$ cat config.mk
export PLATFORM = asap7
export DESIGN_NAME = fpmul_sched
export DESIGN_NICKNAME = d
export VERILOG_FILES = /design/src/rtl/fpmul_pkg.sv /design/src/rtl/fpmul_sched_rr_arbiter.sv /design/src/rtl/fpmul_sched.sv
export SDC_FILE = /design/constraint.sdc
export NUM_CORES = 1
export LEC_CHECK = 0
export ABC_AREA = 0
export BUFFER_PORTS_ARGS = -buffer_cell BUFx2_ASAP7_75t_R
export CORE_ASPECT_RATIO = 0.5
export CORE_MARGIN = 1
export CORE_UTILIZATION = 45
export CORNER = BC
export DETAILED_ROUTE_END_ITERATION = 7
export PLACE_DENSITY_LB_ADDON = 0.1
export REMOVE_ABC_BUFFERS = 1
export SKIP_LAST_GASP = 1
export SYNTH_ARGS = -nofsm -noshare
export SYNTH_HDL_FRONTEND = slang
export SYNTH_HIERARCHICAL = 1
export SYNTH_MINIMUM_KEEP_SIZE = 0
export SYNTH_SLANG_ARGS = --single-unit
$ cat constraint.sdc
# times in ps, capacitances in fF
create_clock -name clk -period 320 [get_ports clk]
set_input_delay 0 -clock clk [delete_from_list [all_inputs] [get_ports clk]]
set_output_delay 0 -clock clk [all_outputs]
set_load 1 [all_outputs]
$ cat src/rtl/fpmul_pkg.sv
// Shared types and constants for the floating-point multiplier scheduler.
package fpmul_pkg;

  localparam int FP_W        = 32;
  localparam int DEF_MUL_LAT = 5;

  // Tags are sized for the largest supported requester count so the types
  // stay fixed regardless of how many requesters an instance uses.
  localparam int MAX_REQ = 8;
  localparam int TAG_W   = $clog2(MAX_REQ);

  typedef logic [TAG_W-1:0] tag_t;

  typedef struct packed {
    logic valid;
    tag_t tag;
  } slot_t;

  // Encode a one-hot grant vector into a requester index.
  function automatic tag_t onehot_to_tag(input logic [MAX_REQ-1:0] oh);
    tag_t t;
    t = '0;
    for (int i = 0; i < MAX_REQ; i++) begin
      if (oh[i]) begin
        t = t | tag_t'(i);
      end
    end
    return t;
  endfunction

endpackage

$ cat src/rtl/fpmul_sched_rr_arbiter.sv
// Round-robin arbiter: grants the first active request at or after the
// pointer, and moves the pointer past the winner whenever a grant is made.
module rr_arbiter #(
  parameter int N = 4
) (
  input  logic         clk,
  input  logic         reset,
  input  logic [N-1:0] req,
  input  logic         en,
  output logic [N-1:0] gnt
);

  localparam int PW = (N > 1) ? $clog2(N) : 1;

  logic [PW-1:0] ptr_reg;
  logic [PW-1:0] ptr_next;
  logic [PW-1:0] win;
  logic [N-1:0]  pick;
  logic          found;
  logic [PW:0]   sum;
  logic [PW:0]   idx;

  // Scan requests starting at the pointer, wrapping modulo N.
  always_comb begin
    pick  = '0;
    win   = '0;
    found = 1'b0;
    sum   = '0;
    idx   = '0;
    for (int i = 0; i < N; i++) begin
      sum = {1'b0, ptr_reg} + (PW+1)'(i);
      idx = (sum >= (PW+1)'(N)) ? (sum - (PW+1)'(N)) : sum;
      if (!found && req[idx[PW-1:0]]) begin
        found                = 1'b1;
        win                  = idx[PW-1:0];
        pick[idx[PW-1:0]]    = 1'b1;
      end
    end
  end

  assign gnt = en ? pick : '0;

  // Pointer advances to winner+1 only when a grant is actually issued.
  always_comb begin
    ptr_next = ptr_reg;
    if (en && found) begin
      ptr_next = (win == PW'(N-1)) ? '0 : (win + PW'(1));
    end
  end

  // Pointer register.
  always_ff @(posedge clk or posedge reset) begin
    if (reset) begin
      ptr_reg <= '0;
    end else begin
      ptr_reg <= ptr_next;
    end
  end

endmodule

$ cat src/rtl/fpmul_sched.sv
// Shares one pipelined FP multiplier among several requesters: arbitrates,
// registers the winning operands, tracks ownership through a tag pipeline
// matched to the multiplier latency and routes each result back.
// The multiplier's active-low reset is driven from ~reset by the parent.
module fpmul_sched
  import fpmul_pkg::*;
#(
  parameter int NUM_REQ = 4,
  parameter int MUL_LAT = DEF_MUL_LAT
) (
  input  logic                    clk,
  input  logic                    reset,
  input  logic [NUM_REQ-1:0]      req_valid,
  input  logic [NUM_REQ*FP_W-1:0] req_a,
  input  logic [NUM_REQ*FP_W-1:0] req_b,
  output logic [NUM_REQ-1:0]      req_ready,
  input  logic                    hold,
  output logic [FP_W-1:0]         mul_a,
  output logic [FP_W-1:0]         mul_b,
  input  logic [FP_W-1:0]         mul_c,
  input  logic                    mul_overflow,
  output logic [NUM_REQ-1:0]      rsp_valid,
  output logic [FP_W-1:0]         rsp_c,
  output logic                    rsp_overflow,
  output logic [2:0]              inflight,
  output logic                    busy
);

  logic               run_reg;
  logic               arb_en;
  logic [NUM_REQ-1:0] gnt;
  logic               handshake;
  tag_t               win_tag;
  logic [FP_W-1:0]    sel_a;
  logic [FP_W-1:0]    sel_b;

  logic               iss_v_reg;
  tag_t               iss_tag_reg;
  logic [FP_W-1:0]    mul_a_reg;
  logic [FP_W-1:0]    mul_b_reg;
  slot_t              pipe_reg [MUL_LAT];
  slot_t              last_slot;
  logic [2:0]         inflight_reg;

  // Grants start one cycle after reset is released, so the asynchronous
  // deassertion never races a grant in the same cycle.
  always_ff @(posedge clk or posedge reset) begin
    if (reset) begin
      run_reg <= 1'b0;
    end else begin
      run_reg <= 1'b1;
    end
  end

  assign arb_en = run_reg & ~hold;

  rr_arbiter #(
    .N (NUM_REQ)
  ) u_arb (
    .clk   (clk),
    .reset (reset),
    .req   (req_valid),
    .en    (arb_en),
    .gnt   (gnt)
  );

  // gnt is only ever set on a valid requester, so any grant is a handshake.
  assign req_ready = gnt;
  assign handshake = |gnt;
  assign win_tag   = onehot_to_tag(MAX_REQ'(gnt));

  // Select the winning requester's operand pair.
  always_comb begin
    sel_a = '0;
    sel_b = '0;
    for (int i = 0; i < NUM_REQ; i++) begin
      if (gnt[i]) begin
        sel_a = req_a[i*FP_W +: FP_W];
        sel_b = req_b[i*FP_W +: FP_W];
      end
    end
  end

  // Issue stage: operands hold when idle, only the valid bit drops.
  always_ff @(posedge clk or posedge reset) begin
    if (reset) begin
      iss_v_reg   <= 1'b0;
      iss_tag_reg <= '0;
      mul_a_reg   <= '0;
      mul_b_reg   <= '0;
    end else begin
      iss_v_reg <= handshake;
      if (handshake) begin
        iss_tag_reg <= win_tag;
        mul_a_reg   <= sel_a;
        mul_b_reg   <= sel_b;
      end
    end
  end

  assign mul_a = mul_a_reg;
  assign mul_b = mul_b_reg;

  // Tag pipeline shadowing the multiplier; the last stage lines up with mul_c.
  always_ff @(posedge clk or posedge reset) begin
    if (reset) begin
      for (int s = 0; s < MUL_LAT; s++) begin
        pipe_reg[s] <= '0;
      end
    end else begin
      pipe_reg[0] <= '{valid: iss_v_reg, tag: iss_tag_reg};
      for (int s = 1; s < MUL_LAT; s++) begin
        pipe_reg[s] <= pipe_reg[s-1];
      end
    end
  end

  assign last_slot = pipe_reg[MUL_LAT-1];

  // Route the result strobe to the owner of the returning slot.
  generate
    for (genvar gi = 0; gi < NUM_REQ; gi++) begin : g_rsp
      assign rsp_valid[gi] = last_slot.valid & (last_slot.tag == tag_t'(gi));
    end
  endgenerate

  // Result and flag are forwarded untouched, including overflow patterns.
  assign rsp_c        = mul_c;
  assign rsp_overflow = mul_overflow;

  // Outstanding-operation counter; bounded by MUL_LAT+1 by construction.
  always_ff @(posedge clk or posedge reset) begin
    if (reset) begin
      inflight_reg <= '0;
    end else begin
      case ({handshake, last_slot.valid})
        2'b10:   inflight_reg <= inflight_reg + 3'd1;
        2'b01:   inflight_reg <= inflight_reg - 3'd1;
        default: inflight_reg <= inflight_reg;
      endcase
    end
  end

  assign inflight = inflight_reg;
  assign busy     = (inflight_reg != 3'd0);

endmodule
==> metrics.yaml, run 1 <==
drt:
  vias_per_cell: 7.01
  via_count: 9301
  avgRoutedWirePerCell_um: 2.24
  wirelength_mm: 2.97
  drt_iter0_drc: 202
  dr.pass1.iters: 4
  drc: 0
  ant_nets: 0
floorplan:
  dieHeight_um: 11.6
  io_pins: 405
  die_x_um: 21.1
  initial_core_util: 0.457
  core_um2: 181
  die_area_um2: 245
  num_rows: 35
sta:
  max_slew.worst_pin.slew_ps: 149
  slew_headroom: 0.535
  rsz0062_at_grt: "false"
  period_minus_slack_ps: 306
  fin_tns_setup_ps: 0
  finalHoldViolCount: 0
  drv_slew: 0
  fin_skew_ps: 3.90
  setup_viol: 0
  setup_ws_ps: 14.1
  hold_ws_ps: 0.0229
  max_freq_mhz: 3270
  period_share: 0.956
cts:
  clk_pin_slew_ps: 22
  clock_latency_ps: 49
  post_cts.repair.setup_buffers: 0
  cts_buffer_depth: 2
  cts_resized: 0
  cts.htree.levels: 3
  cts_tree: "built"
  clock_sinks: 88
  postCtsHoldBufs: 206
  clockRootBuffer: "BUFx4"
  cts_inserted_buffers: 9
power:
  p_per_area_nw_per_um2: 18400
  irDropWorstVdd_uv: 6060
  leakagePower_uw: 0.0708
job:
  drv_cap: 0
yosys:
  syn_area_um2: 82.5
  synth_cell_type_count: 30
  yosys.area.top_type: "DFFASRHQNx1"
  synth-seq-cells: 88
  synth_cells: 590
  seq_area_frac_synth: 0.404
  yosysWarnings: 33
  syn_area_per_cell_um2: 0.140
  synth_top_area_frac: 0.404
  synth_area_leaders: "DFFASRHQNx1, OA222x2, OA22x2"
placed_design:
  port_buffers: 338
  dpl_worst_slack_ps: 49.6
  gp_congestion: 0.567
  hpwl_mm: 2.09
global_routing:
  grt_max_degree: 72
  grt_overflow: 0
  grt_pass1_wl_mm: 4.31
  track_usage: 0.139
  first_global_vias: 8884
critical_path:
  slowest_stage: "DFFASRHQNx1"
  max_stage_delay_ps: 48
  path_cells: "INVx2 > AO21x1 > AO32x1 > AND2x2 > OR3x2 > NOR2x2 > INVx2 > BUFx3 > OA222x2 > BUFx2 > BUFx2"
  critPathTopFamily: "buffers and inverters"
  start_kind: "register"
  crit_buf_inv: 5
  crit_type: "reg2reg"
  required_ps: 367
  path_max_fanout: 26
  end_kind: "register"
  crit_arrival_ps: 353
final_layout:
  final_common_cell: "BUFx2"
  diodes: 0
  seq_area_um2: 33.4
  final_util: 0.729
  multi_input_area_um2: 37.8
  nNetsFinal: 1548
  areaGrowthSynthToFinish_pct: 59.7
  final_cell_mix: "BUFx2, INVx1, TIEHIx1"
  n_fill_cell: 992
  drive_gt1_frac: 0.656
outcome:
  outcome: "completed"
min_path:
  hp-class: "in2out"
-- cells by family after synthesis --
logic type / synth area share
xor+xnor: 0.00813
buf+inv: 0.138
compound gates: 0.344
simple gates: 0.105
other cells: 0.00106
flops: 0.404
-- final cells by class --
cell class                      instances  area share
Clock inverter                          5     0.00675
Clock buffer                           10     0.00874
Timing Repair Buffer                  653       0.366
Tap cell                               70      0.0155
Tie cell                               89      0.0295
Multi-Input combinational cell        312       0.287
Sequential cell                        88       0.253
Inverter                               99      0.0335
-- cell usage after synthesis (all sizes together) --
cell type and n:
AOI221 1, OA31 1, OA21 3, OR2 3, TIEHI 2, NOR2 4
AND4 1, AO22 1, AND3 70, NAND2 4, AO21 70, BUF 89
OA22 65, OR4 1, DFFASRHQN 88, OAI21 2, AO32 2, AND2 7
OR3 7, OA211 2, INV 99, XNOR2 4, OA222 64
-- worst reg2reg max path, delay by kind of cell, from the launching register on --
family / cells / stage delay, ps
buf+inv: 5 / 101
simple gates: 3 / 65
compound gates: 3 / 91
flops: 1 / 48
-- stage by stage --
| step | instance area [um^2] | power, uW | std cells |
|---|---|---|---|
| 5_1_grt | 132 | 2500 | 1326 |
| 3_5_place_dp | 108 | 1840 | 1012 |
| 2_1_floorplan | 79.3 | 1490 | 588 |
| 4_1_cts | 125 | 2310 | 1233 |
| 6_report | 132 | 2420 | 1326 |
| 3_3_place_gp | 108 | 1830 | 1012 |
-- final timing paths --
check                              endpoint  slack [ps]  cells past startpoint              from
max in group asynchronous          mul_a[6]         225                      7             reset
min in group asynchronous          mul_b[1]           9                      6             reset
worst min-delay path               rsp_c[1]        0.02                      0          mul_c[1]
worst max register to register    mul_a[22]          14                     11  u_arb/ptr_reg[1]
worst max-delay path              mul_a[22]          14                     11  u_arb/ptr_reg[1]
worst min register to register  pipe_reg[9]          27                      1      pipe_reg[13]
-- where the power goes --
part | internal [uW] | switching, uW
clock network | 100 | 155
logic | 845 | 517
registers | 723 | 82.3
-- per-layer routing --
| metal | vias to the layer above | global-route usage | routed length, um |
|---|---|---|---|
| M6 | 2 | 0.0343 | 73 |
| M4 | 306 | 0.0841 | 466 |
| M1 | 3372 | - | - |
| M7 | - | 0 | 0 |
| M5 | 40 | 0.0564 | 247 |
| M3 | 871 | 0.256 | 1280 |
| M2 | 4710 | 0.271 | 901 |
(Power assumes the default switching activity.)
==> run 2: changes to the inputs <==
--- a/config.mk
+++ b/config.mk
@@ -9,7 +9,7 @@
 export BUFFER_PORTS_ARGS = -buffer_cell BUFx2_ASAP7_75t_R
 export CORE_ASPECT_RATIO = 0.5
 export CORE_MARGIN = 1
-export CORE_UTILIZATION = 45
+export CORE_UTILIZATION = 44
 export CORNER = BC
 export DETAILED_ROUTE_END_ITERATION = 7
 export PLACE_DENSITY_LB_ADDON = 0.1
@@ -17,6 +17,4 @@
 export SKIP_LAST_GASP = 1
 export SYNTH_ARGS = -nofsm -noshare
 export SYNTH_HDL_FRONTEND = slang
-export SYNTH_HIERARCHICAL = 1
-export SYNTH_MINIMUM_KEEP_SIZE = 0
 export SYNTH_SLANG_ARGS = --single-unit
==> run 2 against run 1 <==
  * Utilization up 4.4 points
  * Non-clock buffer count rose by 86
  * Largest power group unchanged
  * Design area increased by 0.32%
  * Clock skew rose by 1.4 ps
==> metrics.yaml, run 2 <==
drt:
  vias_per_cell: 6.72  # was 7.01
  via_count: 9013  # was 9301
  ant_nets: 0  # unchanged
  drt_iter0_drc: 211  # was 202
  dr.pass1.iters: 4  # unchanged
  avgRoutedWirePerCell_um: 2.26  # was 2.24 um
  wirelength_mm: 3.04  # was 2.97 mm
  drc: 0  # unchanged
final_layout:
  fin_cells: 1342  # was 1326
  final_cell_mix: "BUFx2, INVx1, TIEHIx1"  # unchanged
  nNetsFinal: 1565  # was 1548
  areaGrowthSynthToFinish_pct: 72.0  # was 59.7%
  final_common_cell: "BUFx2"  # unchanged
  design_area_um2: 132  # about the same
  drive_gt1_frac: 0.660  # was 0.656
  diodes: 0  # unchanged
yosys:
  syn_area_um2: 76.9  # was 82.5 um^2
  synth_most_common_cell: "INVx1"  # unchanged
  yosysWarnings: 1  # was 33
  synth-seq-cells: 88  # unchanged
  syn_area_per_cell_um2: 0.151  # was 0.140 um^2
  ys.flop_type: "DFFASRHQNx1"  # unchanged
  yosys.area.top_type: "DFFASRHQNx1"  # unchanged
  synth_area_leaders: "DFFASRHQNx1, AO221x1, OA22x2"  # was DFFASRHQNx1, OA222x2, OA22x2
  synth_top_area_frac: 0.434  # was 0.404
  synth_cells: 508  # was 590
  synth_cell_type_count: 29  # was 30
  seq_area_frac_synth: 0.434  # was 0.404
  async_flop_share: 1.00  # unchanged
  ys_top_cells_by_count: "INVx1, DFFASRHQNx1, AO221x1"  # was INVx1, DFFASRHQNx1, BUFx2
placed_design:
  hpwl_mm: 1.99  # was 2.09 mm
  gp_congestion: 0.579  # was 0.567
  placed_area_um2: 102  # was 108 um^2
  port_buffers: 338  # unchanged
  place_inst: 934  # was 1012
floorplan:
  num_rows: 34  # was 35
  die_x_um: 20.7  # was 21.1 um
  die_area_um2: 235  # was 245 um^2
  dieHeight_um: 11.3  # was 11.6 um
  initial_core_util: 0.449  # was 0.457
  core_um2: 171  # was 181 um^2
  io_pins: 405  # unchanged
power:
  power.share.clock: 0.157  # was 0.105
  pwr-share-seq: 0.341  # was 0.332
  cell_internal_pwr_uw: 1100  # was 1670 uW
  p_per_area_nw_per_um2: 12300  # was 18400 nW/um^2
  leakagePower_uw: 0.0630  # was 0.0708 uW
  switching_share: 0.325  # was 0.312
  p_sw_uw: 529  # was 755 uW
  irDropWorstVdd_uv: 3600  # was 6060 uV
  pwr-share-comb: 0.502  # was 0.562
global_routing:
  grt_max_degree: 71  # was 72
  first_global_vias: 7981  # was 8884
  grt_overflow: 0  # unchanged
  track_usage: 0.140  # was 0.139
  grt_pass1_wl_mm: 4.03  # was 4.31 mm
critical_path:
  required_ps: 358  # was 367 ps
  start_kind: "register"  # unchanged
  rrSetupSlack_ps: 14  # about the same
  max_stage_delay_ps: 72  # was 48 ps
  cpMostUsedCell: "BUFx2"
  end_kind: "register"  # unchanged
  path_max_fanout: 59  # was 26
  crit_type: "reg2reg"  # unchanged
  crit_arrival_ps: 344  # was 353 ps
  slowest_stage: "DFFASRHQNx1"  # unchanged
  path_cells: "INVx1 > OA221x2 > AND2x4 > AO221x1 > BUFx2 > OA22x2 > BUFx2 > BUFx2"  # was INVx2 > AO21x1 > AO32x1 > AND2x2 > OR3x2 > NOR2x2 > INVx2 > BUFx3 > OA222x2 > BUFx2 > BUFx2
cts:
  clock_sinks: 88  # unchanged
  cts_tree: "built"  # unchanged
  clk_pin_slew_ps: 23  # was 22 ps
  clock_latency_ps: 50  # was 49 ps
  cts_buffer_depth: 2  # unchanged
  cts_resized: 0  # unchanged
  cts_inserted_buffers: 9  # unchanged
  clockRootBuffer: "BUFx4"  # unchanged
  cts.htree.levels: 3  # unchanged
sta:
  hold_ws_ps: 0.0211  # was 0.0229 ps
  rsz0062_at_grt: "false"  # unchanged
  max_slew.worst_pin.slew_ps: 148  # was 149 ps
  fin_skew_ps: 5.26  # was 3.90 ps
  drv_slew: 0  # unchanged
  max_freq_mhz: 3270  # about the same
  finalHoldViolCount: 0  # unchanged
  slew_headroom: 0.539  # was 0.535
  fin_tns_setup_ps: 0  # unchanged
  setup_viol: 0  # unchanged
  period_share: 0.957  # was 0.956
  period_minus_slack_ps: 306  # about the same
outcome:
  outcome: "completed"  # unchanged
min_path:
  hp-class: "in2out"  # unchanged
job:
  drv_cap: 0  # unchanged
run 2: path summary, 6_finish.rpt:
kind	from	to	depth (start not counted)
max in group asynchronous	reset	mul_a[0]	5
min in group asynchronous	reset	mul_b[25]	4
worst min-delay path	mul_c[0]	rsp_c[0]	0
worst max-delay path	u_arb.ptr_reg[1]	mul_a[5]	8
worst min register to register	pipe_reg[15]	pipe_reg[11]	1
worst max register to register	u_arb.ptr_reg[1]	mul_a[5]	8
run 2: kinds of logic after synthesis:
group | after synthesis | synth area share
buffers and inverters | 172 | 0.137
flip-flops | 88 | 0.434
XOR/XNOR | 4 | 0.00835
AND/OR/NAND/NOR | 27 | 0.0336
AO/OA/AOI/OAI | 216 | 0.387
other | 1 | 0.000569
run 2: power by group through the flow:
stage                     clock network, uW  registers (uW)  logic [uW]
final                                   255             556         818
after floorplan                           0             563         363
after CTS                               258             556         713
after global routing                    268             561         850
after detailed placement                  0             567         581
after global placement                    0             566         578
run 2: area by class of cell:
class / instances / area, um^2
fillers: 809 / 38.8
multi-input cells: 247 / 33.0
clock buffers: 12 / 1.34
inverters: 95 / 4.20
flip-flops and latches: 88 / 33.4
repair buffers: 739 / 54.1
well taps: 68 / 1.98
clock inverters: 4 / 0.335
tie cells: 89 / 3.89
run 2: what timing repair did:
action / CTS / global route
hold buffers: 192 / 200
setup buffers: 0 / 0
setup endpoints to repair: 0 / 0
endpoints found under the hold margin: 109 / 108
run 2: per-stage QoR:
step	util	setup WS (ps)	total power [uW]
5_1_grt	0.773	15.2	1680
2_1_floorplan	-	22.5	926
3_5_place_dp	0.596	77.5	1150
4_1_cts	0.688	48.9	1530
6_report	0.773	13.8	1630
3_3_place_gp	0.596	81.7	1140
run 2: routing by layer:
layer | GRT usage | up-vias | routed length (um)
M4 | 0.0868 | 263 | 510
M3 | 0.232 | 892 | 1250
M2 | 0.287 | 4517 | 937
M7 | 0 | - | 2
M6 | 0.0442 | 10 | 93
M5 | 0.0688 | 44 | 245
M1 | - | 3287 | -
run 2: worst max-delay path: cells and delay by family, from the launching register on:
| family | cells | cell delay, ps |
|---|---|---|
| DFF | 1 | 72 |
| buffers and inverters | 4 | 71 |
| and+or+nand+nor | 1 | 33 |
| AOI/OAI and AO/OA | 3 | 79 |
==> run 3: changes to the inputs <==
--- a/config.mk
+++ b/config.mk
@@ -9,7 +9,7 @@
 export BUFFER_PORTS_ARGS = -buffer_cell BUFx2_ASAP7_75t_R
 export CORE_ASPECT_RATIO = 0.5
 export CORE_MARGIN = 1
-export CORE_UTILIZATION = 44
+export CORE_UTILIZATION = 40
 export CORNER = BC
 export DETAILED_ROUTE_END_ITERATION = 7
 export PLACE_DENSITY_LB_ADDON = 0.1
==> constraint.sdc (replaced) <==
# times in ps, capacitances in fF
create_clock -name clk -period 250 [get_ports clk]
set_input_delay 0 -clock clk [delete_from_list [all_inputs] [get_ports clk]]
set_output_delay 0 -clock clk [all_outputs]
set_load 1 [all_outputs]
==> run 3 against run 2 <==
  * The run now ends with hold timing, setup timing unresolved
  * Maximum frequency rose by 14%
  * Design area is 2.7% higher
  * Power grew 30%
  * Critical path depth unchanged
  * Combinational power up 31%
  * Die area is 8.6% higher
  * Register-to-register slack got worse by 32 ps
  * Utilization fell by 5.8 points
  * Count of clock-buffer cells in the layout fell by 2
  * Clock power is 34% higher
  * Routed wire length is 0.16% higher
  * Cell count increased by 3.3%
  * Critical path type unchanged
  * Largest power group unchanged
==> metrics.yaml, run 3 (synthesized netlist as in run 2, its figures left out) <==
global_routing:
  grt_max_degree: 60  # was 71
  grt_use_m4: 0.0933  # was 0.0868
  grt_pass1_wl_mm: 4.04  # was 4.03 mm
  grt_use_m3: 0.230  # was 0.232
  grt_util_m2: 0.243  # was 0.287
  first_global_vias: 8122  # was 7981
  top_usage_layer: "M2"  # unchanged
  track_usage: 0.129  # was 0.140
  grt_overflow: 0  # unchanged
placed_design:
  dpl_worst_slack_ps: 25.9  # was 77.5 ps
  port_buffers: 338  # unchanged
  hpwl_mm: 1.99  # about the same
  placed_area_um2: 103  # was 102 um^2
  gp_congestion: 0.574  # was 0.579
  place_inst: 944  # was 934
power:
  p_sw_uw: 702  # was 529 uW
  irDropWorstVdd_uv: 4640  # was 3600 uV
  switching_share: 0.332  # was 0.325
  pwr-share-comb: 0.506  # was 0.502
  pwr-share-seq: 0.333  # was 0.341
  power.share.clock: 0.161  # was 0.157
  p_per_area_nw_per_um2: 15600  # was 12300 nW/um^2
  leakagePower_uw: 0.0650  # was 0.0630 uW
  cell_internal_pwr_uw: 1410  # was 1100 uW
critical_path:
  path_max_fanout: 59  # unchanged
  crit_type: "reg2reg"  # unchanged
  start_kind: "register"  # unchanged
  r2r_cells: 8  # unchanged
  required_ps: 297  # was 358 ps
  crit_arrival_ps: 315  # was 344 ps
  end_kind: "register"  # unchanged
floorplan:
  die_area_um2: 255  # was 235 um^2
  num_rows: 36  # was 34
  dieHeight_um: 11.8  # was 11.3 um
  die_x_um: 21.6  # was 20.7 um
  core_um2: 190  # was 171 um^2
  io_pins: 405  # unchanged
  initial_core_util: 0.405  # was 0.449
drt:
  drt_iter0_drc: 284  # was 211
  drc: 0  # unchanged
  via_count: 9134  # was 9013
  wirelength_mm: 3.04  # about the same
  ant_nets: 0  # unchanged
  avgRoutedWirePerCell_um: 2.20  # was 2.26 um
  dr.pass1.iters: 4  # unchanged
  vias_per_cell: 6.59  # was 6.72
final_layout:
  design_area_um2: 136  # was 132 um^2
  final_cell_mix: "BUFx2, INVx1, TIEHIx1"  # unchanged
  nNetsFinal: 1605  # was 1565
  areaGrowthSynthToFinish_pct: 76.7  # was 72.0%
  diodes: 0  # unchanged
  final_common_cell: "BUFx2"  # unchanged
  final_util: 0.715  # was 0.773
  drive_gt1_frac: 0.672  # was 0.660
  fin_cells: 1386  # was 1342
sta:
  fin_tns_setup_ps: -265  # was 0 ps
  finalHoldViolCount: 5  # was 0
  rsz0062_at_grt: "true"  # was false
  max_freq_mhz: 3730  # was 3270 MHz
  slew_headroom: 0.644  # was 0.539
  max_slew.worst_pin.slew_ps: 114  # was 148 ps
  setup_viol: 39  # was 0
  fin_skew_ps: 4.35  # was 5.26 ps
  period_share: 1.07  # was 0.957
  hold_ws_ps: -6.67  # was 0.0211 ps
  setup_ws_ps: -17.8  # was 13.8 ps
  period_minus_slack_ps: 268  # was 306 ps
  drv_slew: 0  # unchanged
min_path:
  min_delay_path_depth: 4  # was 0
  hp-class: "in2reg"  # was in2out
cts:
  clock_latency_ps: 50  # about the same
  cts_buffer_depth: 2  # unchanged
  clockRootBuffer: "BUFx4"  # unchanged
  cts_tree: "built"  # unchanged
  cts_inserted_buffers: 9  # unchanged
  clk_pin_slew_ps: 23  # about the same
  clock_sinks: 88  # unchanged
  cts.htree.levels: 3  # unchanged
outcome:
  outcome: "complete, but fails checks"  # was completed
  violations: "hold timing, setup timing"
job:
  drv_cap: 0  # unchanged
==> run 3: changes by cell type in the layout (fill, tap and decap cells not counted), moves of 2 or more <==
cell and delta:
BUFx6f +3, INVx5 +2, BUFx2 +32, BUFx3 +4, BUFx8 -2
==> run 3: per-layer routing <==
layer  vias up  routed length, um
M1        3367                  -
M2        4555                834
M3         853               1360
M4         285                551
M5          60                218
M6          14                 74
M7           -                  3
==> run 3: power by group through the flow <==
| stage | registers [uW] | clock network (uW) | logic [uW] |
|---|---|---|---|
| after global placement | 717 | 0 | 761 |
| after floorplan | 721 | 0 | 464 |
| after global routing | 711 | 361 | 1110 |
| final | 704 | 341 | 1070 |
| after detailed placement | 719 | 0 | 765 |
| after CTS | 703 | 344 | 936 |
==> run 3: repair_timing <==
item	4_1_cts	5_1_grt
pin swaps	0	0
hold endpoints to repair	102	68
setup buffers	1	0
endpoints found under the setup margin	3	11
gates resized for setup	1	2
hold buffers	193	232
==> run 3: through the flow <==
step	power, uW	hold slack, ps
6_report	2110	-6.67
5_1_grt	2180	-9.12
4_1_cts	1980	-24.3
3_5_place_dp	1480	0.0207
3_3_place_gp	1480	0.0207
2_1_floorplan	1190	0
==> run 3: cell type report <==
cell class,count,area (um^2)
Fill cell,963,54.2
Tap cell,72,2.10
Inverter,95,4.21
Clock inverter,6,0.787
Tie cell,89,3.89
Clock buffer,10,1.15
Multi-Input combinational cell,247,33.0
Sequential cell,88,33.4
Timing Repair Buffer,779,57.3
==> run 3: final timing paths <==
| kind | start | to | slack, ps |
|---|---|---|---|
| hold / removal | req_a[122] | mul_a[26] | -7 |
| hold reg to reg | pipe_reg[16] | pipe_reg[12] | 28 |
| setup reg to reg | u_arb.ptr_reg[1] | mul_b[17] | -18 |
| min in group asynchronous | reset | mul_a[0] | 11 |
| setup / recovery | u_arb.ptr_reg[1] | mul_b[17] | -18 |
| max in group asynchronous | reset | mul_b[5] | 177 |
==> run 3: critical path, cell delays in order (launching register included) <==
cell	delay, ps
DFFASRHQNx1	52
BUFx3	22
AOI21x1	10
OA221x2	36
AND2x6	29
AO221x1	34
BUFx2	14
OA22x2	18
BUFx2	14
